**src/rtl/loader_pkg.sv**
```systemverilog
// Shared types and constants for the byte-stream program loader.
package loader_pkg;

   localparam int WORD_BYTES = 4;

   typedef enum logic [2:0] {
      INIT,
      LEN,
      DATA,
      WRITE,
      RUN
   } loader_state_t;

endpackage

```
**src/rtl/byte_packer.sv**
```systemverilog
// Packs a little-endian byte stream into words: the first byte of each group
// lands in bits [7:0]. The completed word is presented combinationally in the
// cycle its last byte is taken, so the parent can register it on that edge.
module byte_packer
   import loader_pkg::*;
(
   input  logic                      clk,
   input  logic                      reset,
   input  logic                      clear,
   input  logic                      take,
   input  logic [7:0]                byte_in,
   output logic [WORD_BYTES*8-1:0]   word,
   output logic                      word_done
);

   localparam int CW = $clog2(WORD_BYTES);
   localparam logic [CW-1:0] LAST_BYTE = CW'(WORD_BYTES - 1);

   logic [(WORD_BYTES-1)*8-1:0] shift_reg;
   logic [CW-1:0]               byte_cnt;

   assign word      = {byte_in, shift_reg};
   assign word_done = take && (byte_cnt == LAST_BYTE);

   // Shift each accepted byte in from the top and count bytes within the word;
   // clear drops any partially assembled word.
   always_ff @(posedge clk or negedge reset) begin
      if (!reset) begin
         shift_reg <= '0;
         byte_cnt  <= '0;
      end else if (clear) begin
         shift_reg <= '0;
         byte_cnt  <= '0;
      end else if (take) begin
         shift_reg <= word[WORD_BYTES*8-1:8];
         byte_cnt  <= byte_cnt + CW'(1);
      end
   end

endmodule

```
**src/rtl/program_loader.sv**
```systemverilog
// Boot loader: receives a length-prefixed little-endian image, writes it word
// by word into instruction memory, then releases the core via run.
module program_loader
   import loader_pkg::*;
#(
   parameter logic [31:0] START_ADDR = 32'h8000_0000,
   parameter int          DEPTH      = 12
)
(
   input  logic             clk,
   input  logic             reset,
   input  logic             s_valid,
   input  logic [7:0]       s_data,
   output logic             s_ready,
   input  logic             reload,
   output logic [31:0]      insn_addr,
   output logic [31:0]      insn_din,
   output logic             insn_we,
   output logic             run,
   output logic             busy,
   output logic             err,
   output logic [DEPTH:0]   words_loaded
);

   localparam logic [32:0] MAX_WORDS = 33'd1 << DEPTH;

   loader_state_t state, state_next;
   logic [31:0]   len;
   logic [31:0]   word_idx;
   logic [31:0]   packed_word;
   logic          word_done;
   logic          take;

   assign s_ready = (state == LEN) || (state == DATA);
   assign busy    = s_ready || (state == WRITE);
   assign run     = (state == RUN);
   assign take    = s_valid && s_ready && !reload;

   byte_packer u_packer (
      .clk       (clk),
      .reset     (reset),
      .clear     (reload),
      .take      (take),
      .byte_in   (s_data),
      .word      (packed_word),
      .word_done (word_done)
   );

   // State register.
   always_ff @(posedge clk or negedge reset) begin
      if (!reset) begin
         state <= INIT;
      end else begin
         state <= state_next;
      end
   end

   // Next-state decode; reload restarts from the header regardless of state.
   always_comb begin
      state_next = state;
      if (reload) begin
         state_next = LEN;
      end else begin
         case (state)
            INIT:    state_next = LEN;
            LEN:     if (word_done) state_next = (packed_word == 32'd0) ? RUN : DATA;
            DATA:    if (word_done) state_next = WRITE;
            WRITE:   state_next = ((word_idx + 32'd1) == len) ? RUN : DATA;
            RUN:     state_next = RUN;
            default: state_next = INIT;
         endcase
      end
   end

   // Header capture, overflow flag, write-port registers and word counters.
   // insn_we doubles as the "this word was actually written" flag in WRITE.
   always_ff @(posedge clk or negedge reset) begin
      if (!reset) begin
         len          <= '0;
         word_idx     <= '0;
         words_loaded <= '0;
         err          <= 1'b0;
         insn_we      <= 1'b0;
         insn_addr    <= START_ADDR;
         insn_din     <= '0;
      end else if (reload) begin
         len          <= '0;
         word_idx     <= '0;
         words_loaded <= '0;
         err          <= 1'b0;
         insn_we      <= 1'b0;
      end else begin
         insn_we <= 1'b0;
         case (state)
            LEN: begin
               if (word_done) begin
                  len <= packed_word;
                  if ({1'b0, packed_word} > MAX_WORDS) begin
                     err <= 1'b1;
                  end
               end
            end
            DATA: begin
               if (word_done) begin
                  insn_din  <= packed_word;
                  insn_addr <= START_ADDR + (word_idx << 2);
                  insn_we   <= ({1'b0, word_idx} < MAX_WORDS);
               end
            end
            WRITE: begin
               word_idx <= word_idx + 32'd1;
               if (insn_we) begin
                  words_loaded <= words_loaded + (DEPTH+1)'(1);
               end
            end
            default: begin
            end
         endcase
      end
   end

endmodule
```
**config.mk**
```make
export PLATFORM = asap7
export DESIGN_NAME = program_loader
export DESIGN_NICKNAME = d
export VERILOG_FILES = /design/src/rtl/loader_pkg.sv /design/src/rtl/byte_packer.sv /design/src/rtl/program_loader.sv
export SDC_FILE = /design/constraint.sdc
export NUM_CORES = 1
export LEC_CHECK = 0
export BUFFER_PORTS_ARGS = -buffer_cell BUFx4_ASAP7_75t_R
export CAP_MARGIN = 25
export CORE_UTILIZATION = 62
export CORNER = BC
export CTS_BUF_LIST = BUFx2_ASAP7_75t_R BUFx4_ASAP7_75t_R BUFx8_ASAP7_75t_R
export CTS_CLUSTER_SIZE = 8
export DETAILED_ROUTE_END_ITERATION = 12
export HOLD_SLACK_MARGIN = 5.0
export PLACE_DENSITY_LB_ADDON = 0.1
export SLEW_MARGIN = 40
export SYNTH_ARGS = -nofsm -noshare
export SYNTH_HDL_FRONTEND = slang
export SYNTH_SLANG_ARGS = --single-unit
```
**constraint.sdc**
```tcl
# times in ps, capacitances in fF
create_clock -name clk -period 920 [get_ports clk]
set_input_delay 0 -clock clk [delete_from_list [all_inputs] [get_ports clk]]
set_output_delay 0 -clock clk [all_outputs]
set_load 10 [all_outputs]
```
=== Yosys cells after proc, flatten, opt, wreduce, memory -nomap -nowiden ===
Index checks and enable logic that the tools add are counted.
W data, S select, Z words.

* Logic and storage cells: 69
* Input port bits: 12
* Output and inout bits: 82
* Register bits after elaboration: 172

* Muxes and demuxes: 25
* Bitwise logic cells: 1
* Reduce and logical (&&, ||, !) cells: 19
* $add $sub $neg: 4
* Magnitude comparators: 2
* Equality and inequality tests: 8

{| class="wikitable"
|+ Operator list
! kind !! count
|-
| $mux W32 || 5
|-
| $mux W24 || 2
|-
| $mux W13 || 3
|-
| $add A32 B1 Y32 const B || 1
|-
| $add A32 B32 Y32 const A || 1
|-
| $eq A32 B32 Y1 || 1
|-
| $gt A32 B13 Y1 const B || 1
|-
| $logic_not A32 Y1 || 1
|-
| $lt A32 B13 Y1 const B || 1
|-
| $mux W3 || 5
|-
| $pmux W3 S5 || 1
|-
| $add A13 B1 Y13 const B || 1
|-
| $reduce_bool A2 Y1 || 6
|-
| $mux W1 || 7
|-
| $eq A3 B2 Y1 const B || 2
|-
| $ne A3 B2 Y1 const B || 2
|-
| $reduce_and A2 Y1 || 3
|-
| $reduce_and A3 Y1 || 2
|-
| $mux W2 || 2
|-
| $eq A3 B1 Y1 const B || 1
|-
| $eq A3 B3 Y1 const B || 1
|-
| $logic_and A1 B1 Y1 || 3
|-
| $logic_not A3 Y1 || 1
|-
| $add A2 B1 Y2 const B || 1
|-
| other kinds (4) || 5
|}

=== Longest topological paths before layout ===
Gate-level depths: netlist of run 1.

* Depth in word-level cells: 8
* Gate-level depth with buffers: 11
* Gate-level depth less buffers: 8

=== By module ===
Synthesis of run 1 repeated with hierarchy kept, for this count alone.

* Cell total of the unflattened synthesis: 944
* Area total of the unflattened synthesis: 135.667 sq um

{| class="wikitable"
|+ Modules (own cells, without submodules)
! module !! times used !! cells an instance !! area an instance (sq um) !! sequential area each (sq um)
|-
| program_loader || 1 || 820 || 117.398 || 54.588
|-
| byte_packer || 1 || 124 || 18.269 || 9.856
|}

=== Worst setup path after synthesis of run 1 ===
OpenSTA, ideal clock, no wires.

* Kind: reg2reg
* From: register word_idx[0]
* To: register state[2]
* Arrival: 310.0 ps
* Setup time: 15.1 ps
* Slack: 594.9 ps
* Data required time: 904.9 ps
* Buffers on the path: 2
* Clock period less this slack: 325.1 ps
* Stages on the path, launching flop included: 11
* Cell sequence: DFFASRHQNx1 -> BUFx6f -> OR4x2 -> OR5x1 -> BUFx6f -> OR4x2 -> XNOR2x1 -> OR5x1 -> OR5x1 -> OR5x1 -> OAI21x1

* Cells in the longest elaborated chain, start to end: 5

{| class="wikitable"
|+ Ends and longest elaborated chain
! item !! line !! source
|-
| start: declaration || program_loader.sv:29 || <nowiki>logic [31:0] word_idx;</nowiki>
|-
| start signal: assignment || program_loader.sv:111 || <nowiki>word_idx <= word_idx + 32'd1;</nowiki>
|-
| $add A32 B1 Y32 || program_loader.sv:68 || <nowiki>WRITE: state_next = ((word_idx + 32'd1) == len) ? RUN : DATA;</nowiki>
|-
| $eq A32 B32 Y1 || program_loader.sv:68 ||
|-
| $mux W3 || program_loader.sv:68 ||
|-
| $pmux W3 S5 || program_loader.sv:64 || <nowiki>case (state)</nowiki>
|-
| $mux W3 || program_loader.sv:61 || <nowiki>if (reload) begin</nowiki>
|-
| end signal: assignment || program_loader.sv:54 || <nowiki>state <= state_next;</nowiki>
|-
| end: declaration || program_loader.sv:27 || <nowiki>loader_state_t state, state_next;</nowiki>
|}

Every way passes these cells.
A chain may end at the register's enable or synchronous reset.

=== Worst setup path after layout of run 1 ===
* From: register state[0]
* To: register insn_addr[29]

* Cells in the longest elaborated chain, start to end: 6
* Elaborated cells on any way between the ends: 7
* Those cells by class: 2 x eq/ne; 5 x reduce/logical

{| class="wikitable"
|+ Ends and longest elaborated chain
! item !! line !! source
|-
| $eq A3 B1 Y1 / $eq A3 B2 Y1 (equally long branches) || program_loader.sv:34, program_loader.sv:94 ||
|-
| $logic_or A1 B1 Y1 || program_loader.sv:34 || <nowiki>assign s_ready = (state == LEN) || (state == DATA);</nowiki>
|-
| $logic_and A1 B1 Y1 (2 in a row) || program_loader.sv:37 || <nowiki>assign take = s_valid && s_ready && !reload;</nowiki>
|-
| $logic_and A1 B1 Y1 || byte_packer.sv:23 || <nowiki>assign word_done = take && (byte_cnt == LAST_BYTE);</nowiki>
|-
| $reduce_and A3 Y1 (no source line) * || -- ||
|-
| end signal: assignment || program_loader.sv:106 || <nowiki>insn_addr <= START_ADDR + (word_idx << 2);</nowiki>
|-
| end: declaration || program_loader.sv:16 || <nowiki>output logic [31:0] insn_addr,</nowiki>
|}

Every way passes the cells marked *; elsewhere a longest branch is shown, timed or not.

==> flow_metrics.env, run 1 <==
export IMPL_required_ps=964
export IMPL_worst_r2r_setup_slack_ps=399
export IMPL_worst_path_stages=8
export IMPL_grt_max_degree=102
export IMPL_tritoncts="done"
export IMPL_layout_drive_gt1_share=0.337
export IMPL_finalCritPeriodShare=0.566
export IMPL_critical_path_class="flip-flop to flip-flop"
export IMPL_cp_startpoint="state[0]"
export IMPL_synth_commonest_cells="DFFASRHQNx1, INVx1, NAND2x1, OA21x2, OA211x2"
export IMPL_htree_levels=4
export IMPL_grt_ovfl_total=0
export IMPL_path_buf_inv=1
export IMPL_ios=94
export IMPL_place_inst=1234
export IMPL_timing_rr_start="state[0]"
export IMPL_postCtsHoldBufs=43
export IMPL_power_per_cell_area_nw_per_um2=2690
export IMPL_ys_seq_elements=170
export IMPL_maxSlewViolCount=0
export IMPL_vias=9388
export IMPL_synth_seq_area_share=0.478
export IMPL_clock_path_buffers=2
export IMPL_antenna_left=0
export IMPL_synthAdderAreaFrac=0
export IMPL_max_stage_delay_ps=88
export IMPL_nFillCells=1081
export IMPL_postCtsSetupBuffers=0
export IMPL_crit_family="simple AND/OR/NAND/NOR gates"
export IMPL_post_dp_hpwl_mm=1.79
export IMPL_clock_sinks=170
export IMPL_fin_tns_setup_ps=0
export IMPL_nNetsFinal=1203
export IMPL_cp_cell_sequence="XOR2x2, AND2x2, NAND2x1, OR4x1, NOR2x2, BUFx3, NAND2x1, OA21x2"
export IMPL_wire_per_inst_um=2.00
export IMPL_max_vdd_ir_drop_mv=1.27
export IMPL_cp_end_kind="flip-flop"
export IMPL_setup_viol=0
export IMPL_synth_comb_area_leader="simple AND/OR/NAND/NOR gates"
export IMPL_p_leak_nw=85.4
export IMPL_synth_cell_types=38
export IMPL_cap_violations=0
export IMPL_initialDrtViolationCount=247
export IMPL_synthArstFlopShare=1.00
export IMPL_grt_use_total=0.113
export IMPL_ys_warn_count=1
export IMPL_rr_worst_depth=8
export IMPL_hold_viol=0
export IMPL_grt_pass1_vias=8186
export IMPL_finalWirelength_mm=2.62
export IMPL_cts_inserted_buffers=17
export IMPL_seq_area_um2=64.4
export IMPL_layout_cells_non_filler=1311
export IMPL_dieWidth_um=16.8
export IMPL_crit_end="insn_addr[29]"
export IMPL_slew_headroom=0.352
export IMPL_placementRows=54
export IMPL_antenna_cells=0
export IMPL_multiInputGateArea_um2=59.0
export IMPL_yosys_area_share_xor_xnor=0.0548
export IMPL_postSynthCellCount=934
export IMPL_worstSkewPairLatency_ps=61
export IMPL_avgSynthCellArea_um2=0.144
export IMPL_outcome="finished clean"
export IMPL_cp_max_fo=58
export IMPL_worstSetupStartpointType="flip-flop"
export IMPL_dieArea_um2=281
export IMPL_path_common_cell="NAND2x1"
export IMPL_synth_top_area_cell="DFFASRHQNx1"
export IMPL_synthTopCellsByArea="DFFASRHQNx1, NAND2x1, OA211x2, OA21x2, INVx1"
export IMPL_fin_skew_ps=5.38
export IMPL_syn2layout_area_growth_pct=17.3
export IMPL_drc=0
export IMPL_hold_path_class="primary input to flip-flop"
export IMPL_crit_slowest_cell="DFFASRHQNx1"
export IMPL_chipHeight_um=16.8
export IMPL_synth_compound_area_frac=0.156
export IMPL_synth_ff_type="DFFASRHQNx1"
export IMPL_synthSimpleGateAreaFrac=0.227
export IMPL_gp_congestion=0.539
export IMPL_drt_first_pass_iters=4
export IMPL_p_total_mw=0.426
export IMPL_pre_cts_slack_ps=435
export IMPL_fmax_ghz=1.92
export IMPL_core_area_um2=214
export IMPL_tightestPinTransition_ps=207
export IMPL_yosysMostFrequentCell="DFFASRHQNx1"
export IMPL_period_needed_ps=521
export IMPL_grt_pass1_wl_mm=4.14
export IMPL_worst_slack_ps=399
export IMPL_syn_cell_area_um2=135
export IMPL_final_util=0.739
export IMPL_worstPathArrival_ps=565
export IMPL_vias_per_cell=7.16
export IMPL_clkSlewWorstSetupHoldPaths_ps=16
export IMPL_rsz0062_at_grt="false"
export IMPL_synth_top_area_frac=0.478
export IMPL_reg_top3="insn_din x32, len x32, word_idx x32"
export IMPL_port_buffer_count=91
export IMPL_r2r_end="insn_addr[29]"
export IMPL_start_util=0.630
export IMPL_cts_root_buf="BUFx4"
how the worst min path moves through the flow:
| stage | from | end | slack (ps) | cells after the start |
|---|---|---|---|---|
| final | s_data[5] | u_packer.shift_reg[21] | 8 | 5 |
| after floorplan | reset | insn_addr[31] | -26 | 0 |
| after CTS | s_data[6] | len[30] | 7 | 5 |
| after global placement | reload | u_packer.byte_cnt[1] | 26 | 2 |
| after global routing | s_data[5] | u_packer.shift_reg[21] | 6 | 5 |
| after detailed placement | reload | u_packer.byte_cnt[1] | 27 | 2 |
metal layers:
layer	wire length (um)	track usage	share of wire
M2	965	0.276	0.37
M3	1300	0.226	0.50
M7	0	0	0
M6	0	0	0
M4	284	0.0305	0.11
M5	70	0.0258	0.027
where the power goes:
group / leakage [nW] / internal [mW] / switching [mW]
Sequential: 17.2 / 0.164 / 0.00548
Clock: 3.55 / 0.0964 / 0.108
Combinational: 64.7 / 0.0197 / 0.0328
worst reg2reg max path, stage by stage, from the launching register on:
cell and delay (ps):
DFFASRHQNx1 88, XOR2x2 41, AND2x2 18, NAND2x1 64, OR4x1 77, NOR2x2 67
BUFx3 45, NAND2x1 87, OA21x2 19
layout make-up:
cell class	instances	area share
Clock inverter	12	0.00958
Inverter	122	0.0339
Clock buffer	19	0.0199
Sequential cell	170	0.407
Tie cell	172	0.0475
Timing Repair Buffer	142	0.0887
Tap cell	108	0.0199
Multi-Input combinational cell	566	0.373
logic make-up after synthesis:
kind of cell / Yosys count
simple gates: 330
buf+inv: 196
compound gates: 190
flops: 170
xor+xnor: 46
other cells: 2
through the flow:
stage | area [um^2] | hold slack (ps)
6_report | 158 | 8.33
5_1_grt | 158 | 6.05
4_1_cts | 158 | 6.55
3_5_place_dp | 150 | 26.9
3_3_place_gp | 149 | 26.3
2_1_floorplan | 142 | -25.8
cells in the final DEF (no fill, tap or decap), types with 42 or more instances in the layout:
| master | netlist | layout |
|---|---|---|
| BUFx2 | 59 | 43 |
| OA211x2 | 64 | 64 |
| AND3x1 | 42 | 42 |
| OR3x1 | 45 | 45 |
| NAND2x1 | 114 | 114 |
| DFFASRHQNx1 | 170 | 170 |
| INVx1 | 122 | 121 |
| OA21x2 | 66 | 66 |
| TIEHIx1 | 1 | 170 |
| BUFx4 | 0 | 92 |
(Power assumes the default switching activity.)
==> inputs of run 2 (changes only) <==
--- a/config.mk
+++ b/config.mk
@@ -5,6 +5,7 @@
 export SDC_FILE = /design/constraint.sdc
 export NUM_CORES = 1
 export LEC_CHECK = 0
+export ABC_AREA = 1
 export BUFFER_PORTS_ARGS = -buffer_cell BUFx4_ASAP7_75t_R
 export CAP_MARGIN = 25
 export CORE_UTILIZATION = 62
==> constraint.sdc (replaced) <==
# times in ps, capacitances in fF
create_clock -name clk -period 500 [get_ports clk]
set_input_delay 0 -clock clk [delete_from_list [all_inputs] [get_ports clk]]
set_output_delay 0 -clock clk [all_outputs]
set_load 10 [all_outputs]
==> run 2 against run 1 <==
- combinational power increased to 4.4 times the previous value
- design area increased by 4.3%
- power increased by 120%
- via count increased by 7.3%
- maximum frequency increased by 43%
- area after synthesis increased by 3.2%
- routed wire length increased by 8.3%
- non-clock buffer count increased by 4
- count of clock-buffer cells in the layout increased by 1
- highest routed layer unchanged
==> flow_metrics.env, run 2 <==
export IMPL_drt_first_pass_iters=4
export IMPL_maxSlewViolCount=0
export IMPL_hold_path_class="primary input to flip-flop"
export IMPL_period_needed_ps=363
export IMPL_tritoncts="done"
export IMPL_nFillCells=1187
export IMPL_worstPathArrival_ps=408
export IMPL_p_leak_nw=84.5
export IMPL_clock_sinks=170
export IMPL_port_buffer_count=91
export IMPL_synthArstFlopShare=1.00
export IMPL_clkSlewWorstSetupHoldPaths_ps=14
export IMPL_finalCritPeriodShare=0.726
export IMPL_clock_path_buffers=2
export IMPL_ys_warn_count=1
export IMPL_cts_inserted_buffers=17
export IMPL_reg_top3="insn_din x32, len x32, word_idx x32"
export IMPL_fin_skew_ps=4.18
export IMPL_worst_path_stages=11
export IMPL_path_buf_inv=4
export IMPL_cap_violations=0
export IMPL_grt_use_total=0.122
export IMPL_fin_tns_setup_ps=0
export IMPL_power_per_cell_area_nw_per_um2=5770
export IMPL_synth_ff_type="DFFASRHQNx1"
export IMPL_final_common_cell="INVx1"
export IMPL_synth_cell_types=29
export IMPL_antenna_left=0
export IMPL_multiInputGateArea_um2=61.6
export IMPL_layout_common_cells="INVx1, DFFASRHQNx1, TIEHIx1"
export IMPL_tightestPinTransition_ps=167
export IMPL_cts_root_buf="BUFx4"
export IMPL_syn2layout_area_growth_pct=18.6
export IMPL_postSynthCellCount=1056
export IMPL_grt_max_degree=67
export IMPL_ys_seq_elements=170
export IMPL_layout_drive_gt1_share=0.185
export IMPL_synthTopCellsByArea="DFFASRHQNx1, AND3x1, AO21x1, INVx1, NAND2x1"
export IMPL_cp_end_kind="flip-flop"
export IMPL_setup_viol=0
export IMPL_cp_max_fo=66
export IMPL_yosysMostFrequentCell="INVx1"
export IMPL_final_util=0.746
export IMPL_dieWidth_um=17.0
export IMPL_dieArea_um2=288
export IMPL_fmax_ghz=2.75
export IMPL_grt_pass1_wl_mm=4.55
export IMPL_rsz0062_at_grt="false"
export IMPL_avgSynthCellArea_um2=0.132
export IMPL_chipHeight_um=17.0
export IMPL_worstSkewPairLatency_ps=59
export IMPL_slew_headroom=0.479
export IMPL_critical_path_class="flip-flop to flip-flop"
export IMPL_cts_resized=0
export IMPL_drc=0
export IMPL_syn_cell_area_um2=139
export IMPL_cp_cell_sequence="AND2x2, NAND2x1, AO21x1, NOR2x1, AND3x1, BUFx3, AND2x2, INVx1, BUFx3, AO21x1, BUFx2"
export IMPL_initialDrtViolationCount=276
export IMPL_htree_levels=4
export IMPL_synth_seq_area_share=0.463
export IMPL_grt_ovfl_total=0
export IMPL_outcome="finished clean"
export IMPL_max_vdd_ir_drop_mv=2.43
export IMPL_crit_family="buffers and inverters"
export IMPL_vias_per_cell=6.88
export IMPL_wire_per_inst_um=1.94
export IMPL_grt_pass1_vias=9174
export IMPL_core_area_um2=221
export IMPL_synth_top_area_cell="DFFASRHQNx1"
export IMPL_ios=94
export IMPL_rr_worst_depth=11
export IMPL_worstSetupStartpointType="flip-flop"
export IMPL_start_util=0.629
export IMPL_hold_viol=0
export IMPL_seq_area_um2=64.4
export IMPL_hold_path_cell_count=6
export IMPL_gp_congestion=0.606
export IMPL_worst_r2r_setup_slack_ps=137
export IMPL_nNetsFinal=1354
export IMPL_synth_top_area_frac=0.463
export IMPL_vias=10100
export IMPL_antenna_cells=0
export IMPL_max_stage_delay_ps=49
export IMPL_crit_slowest_cell="DFFASRHQNx1"
export IMPL_placementRows=55
export IMPL_post_dp_hpwl_mm=2.05
export IMPL_synth_commonest_cells="INVx1, DFFASRHQNx1, AND3x1, AO21x1, NAND2x1"
export IMPL_finalWirelength_mm=2.84
export IMPL_required_ps=545
-- run 2: cell count changes in the layout (fill, tap and decap cells not counted), moves of 26 or more --
cell,before,now
NAND2x1,114,84
OR3x1,45,1
AO21x1,26,130
OA21x2,66,12
INVx1,121,209
AOI21x1,2,28
OR2x2,31,0
OA211x2,64,1
AND3x1,42,133
XNOR2x2,33,0
NOR2x1,14,78
-- run 2: logic make-up after synthesis --
logic type,count (synthesis),synth area share
xor+xnor,25,0.0291
simple gates,366,0.248
compound gates,230,0.165
flops,170,0.463
other cells,2,0.000628
buf+inv,263,0.0941
-- run 2: metrics by stage --
stage	total power, mW	hold slack (ps)	instance area (um^2)	std cells	worst slack (ps)
global route	0.979	5.81	165	1465	128
floorplan	0.536	-25.8	147	1226	225
CTS	0.954	5.83	165	1465	146
detailed placement	0.571	12.3	157	1389	156
global placement	0.566	28.7	156	1384	158
finish	0.952	8.71	165	1465	137
-- run 2: layout make-up --
class,instances,area share
inverter,214,0.0571
clock buffer,20,0.0195
tap,110,0.0194
multi-input combinational,621,0.373
sequential,170,0.390
clock inverter,12,0.00919
timing repair buffer,146,0.0858
tie,172,0.0456
-- run 2: repair_timing --
item | in CTS | in global routing
setup buffers | 0 | 0
hold buffers | 44 | 0
endpoints found under the hold margin | 238 | 0
-- run 2: worst paths after layout --
check	start	to
worst max register to register	state[2]	insn_din[31]
max in group asynchronous	reset	insn_addr[31]
worst max-delay path	state[2]	insn_din[31]
min in group asynchronous	reset	len[16]
worst min register to register	words_loaded[1]	words_loaded[1]
worst min-delay path	reload	words_loaded[1]
-- run 2: routing by layer --
| layer | GRT usage | routed length [um] | share of wire |
|---|---|---|---|
| M6 | 0 | 0 | 0 |
| M3 | 0.239 | 1380 | 0.49 |
| M7 | 0 | 0 | 0 |
| M4 | 0.0290 | 388 | 0.14 |
| M2 | 0.304 | 996 | 0.35 |
| M5 | 0.0286 | 74 | 0.026 |
-- run 2: worst register-to-register path, delay by kind of cell (launching register included) --
family | cells | stage delay, ps
compound gates | 2 | 67
buf+inv | 4 | 110
flops | 1 | 49
simple gates | 5 | 125
-- run 2: where the power goes --
group          internal (mW)  total [mW]  leakage [nW]  switching (mW)
logic                 0.0812       0.233          63.8           0.152
registers              0.322       0.338          17.1          0.0163
clock network          0.180       0.381          3.59           0.201
==> inputs of run 3 (changes only) <==
--- a/config.mk
+++ b/config.mk
@@ -5,10 +5,10 @@
 export SDC_FILE = /design/constraint.sdc
 export NUM_CORES = 1
 export LEC_CHECK = 0
-export ABC_AREA = 1
+export ABC_AREA = 0
 export BUFFER_PORTS_ARGS = -buffer_cell BUFx4_ASAP7_75t_R
 export CAP_MARGIN = 25
-export CORE_UTILIZATION = 62
+export CORE_UTILIZATION = 56
 export CORNER = BC
 export CTS_BUF_LIST = BUFx2_ASAP7_75t_R BUFx4_ASAP7_75t_R BUFx8_ASAP7_75t_R
 export CTS_CLUSTER_SIZE = 8
==> constraint.sdc (replaced) <==
# times in ps, capacitances in fF
create_clock -name clk -period 305 [get_ports clk]
set_input_delay 0 -clock clk [delete_from_list [all_inputs] [get_ports clk]]
set_output_delay 0 -clock clk [all_outputs]
set_load 10 [all_outputs]
==> run 3 against run 2 <==
- register-to-register slack worse by 140 ps
- highest routed layer unchanged
- critical path type unchanged
- routed wire length is 3.7% lower
- count of clock-buffer cells in the layout is 3 lower
- sequential cell count stayed put
- largest power group unchanged
==> flow_metrics.env, run 3 (synthesized netlist as in run 1, its figures left out) <==
export IMPL_outcome="finished clean"
export IMPL_gp_congestion=0.608
export IMPL_pre_cts_slack_ps=4.17
export IMPL_seq_area_um2=64.4
export IMPL_syn2layout_area_growth_pct=21.9
export IMPL_setup_viol=0
export IMPL_multiInputGateArea_um2=59.0
export IMPL_dieWidth_um=17.5
export IMPL_power_per_cell_area_nw_per_um2=7990
export IMPL_rsz0062_at_grt="true"
export IMPL_p_leak_nw=93.4
export IMPL_maxSlewViolCount=0
export IMPL_reg_top3="insn_din x32, len x32, word_idx x32"
export IMPL_cap_violations=0
export IMPL_grt_max_degree=62
export IMPL_route_m3_wl_mm=1.36
export IMPL_start_util=0.568
export IMPL_hold_viol=0
export IMPL_wire_per_inst_um=1.98
export IMPL_chipHeight_um=17.5
export IMPL_period_needed_ps=304
export IMPL_htree_levels=4
export IMPL_layout_cells_non_filler=1379
export IMPL_drc=0
export IMPL_max_stage_delay_ps=43
export IMPL_cts_inserted_buffers=17
export IMPL_worstSkewPairLatency_ps=63
export IMPL_worstSetupStartpointType="flip-flop"
export IMPL_clkSlewWorstSetupHoldPaths_ps=16
export IMPL_drt_first_pass_iters=5
export IMPL_finalCritPeriodShare=0.998
export IMPL_finalWirelength_mm=2.73
export IMPL_tritoncts="done"
export IMPL_nNetsFinal=1265
export IMPL_required_ps=351
export IMPL_cp_max_fo=8
export IMPL_vias_per_cell=7.01
export IMPL_cts_resized=0
export IMPL_crit_family="simple AND/OR/NAND/NOR gates"
export IMPL_port_buffer_count=91
export IMPL_critical_path_class="flip-flop to flip-flop"
export IMPL_worst_slack_ps=0.589
export IMPL_wl_m4_um=305
export IMPL_place_inst=1295
export IMPL_hold_path_class="primary input to flip-flop"
export IMPL_post_dp_cell_area_um2=155
export IMPL_worst_r2r_setup_slack_ps=0.6
export IMPL_initialDrtViolationCount=294
export IMPL_tightestPinTransition_ps=134
export IMPL_cp_cell_sequence="OR4x2, OR5x1, BUFx6f, BUFx6f, OR4x1, OA21x2, XNOR2x2, OR5x1, OR5x1, OAI21x1"
export IMPL_antenna_left=0
export IMPL_antenna_cells=0
export IMPL_grt_pass1_wl_mm=4.38
export IMPL_ios=94
export IMPL_path_buf_inv=2
export IMPL_clock_path_buffers=2
export IMPL_post_dp_hpwl_mm=1.96
export IMPL_vias=9670
export IMPL_grt_pass1_vias=8697
export IMPL_m2_length_mm=1.01
export IMPL_core_area_um2=238
export IMPL_layout_common_cells="DFFASRHQNx1, TIEHIx1, INVx1"
export IMPL_grt_ovfl_total=0
export IMPL_grt_use_total=0.110
export IMPL_layout_drive_gt1_share=0.370
export IMPL_cts_root_buf="BUFx4"
export IMPL_cp_end_kind="flip-flop"
export IMPL_max_vdd_ir_drop_mv=4.40
export IMPL_clock_sinks=170
export IMPL_placementRows=57
export IMPL_worstPathArrival_ps=350
export IMPL_path_common_cell="OR5x1"
export IMPL_nFillCells=1288
export IMPL_slew_headroom=0.581
export IMPL_dieArea_um2=307
export IMPL_fmax_ghz=3.29
export IMPL_crit_slowest_cell="DFFASRHQNx1"
export IMPL_fin_skew_ps=8.05
export IMPL_fin_area_um2=164
run 3: layout make-up:
class / count / share of cell area
clock buffers: 17 / 0.0176
clock inverters: 14 / 0.0182
inverters: 122 / 0.0325
multi-input cells: 566 / 0.359
flip-flops and latches: 170 / 0.392
well taps: 114 / 0.0202
tie cells: 172 / 0.0458
repair buffers: 204 / 0.115
run 3: per-layer routing:
layer,global-route usage,vias up,share of wire
M1,-,3582,-
M2,0.276,5371,0.37
M3,0.219,649,0.50
M4,0.0263,68,0.11
M5,0.0197,0,0.018
M6,0,0,0
M7,0,-,0
run 3: worst min-delay path, cell delays in order:
cell,delay [ps]
BUFx2,10
BUFx2,11
BUFx4,19
BUFx2,26
NOR2x1,13
run 3: worst paths after layout:
| path | end | cells after the start | startpoint |
|---|---|---|---|
| worst max-delay path | state[2] | 10 | word_idx[1] |
| min in group asynchronous | words_loaded[4] | 6 | reset |
| max in group asynchronous | insn_addr[31] | 7 | reset |
| worst max register to register | state[2] | 10 | word_idx[1] |
| worst min-delay path | word_idx[20] | 5 | reload |
| worst min register to register | insn_din[24] | 2 | insn_din[24] |
run 3: metrics by stage:
stage | power, mW | utilization | hold slack, ps | TNS [ps]
finish | 1.31 | 0.692 | 9.15 | 0
global route | 1.35 | 0.692 | 8.74 | -6.24
CTS | 1.32 | 0.691 | 5.28 | 0
detailed placement | 0.664 | 0.651 | 11.3 | 0
global placement | 0.664 | 0.651 | 11.4 | 0
floorplan | 0.624 | - | -25.8 | -3.39
run 3: repair_timing:
item                       4_1_cts  5_1_grt
setup endpoints to repair        1        1
hold buffers                    50        1
hold endpoints to repair       210        2
setup buffers                    1        1
pin swaps                        1        4
run 3: where the power goes:
part | internal, mW | switching, mW | total (mW)
sequential | 0.493 | 0.0161 | 0.509
combinational | 0.0592 | 0.0996 | 0.159
clock | 0.286 | 0.359 | 0.646
total | 0.838 | 0.475 | 1.31
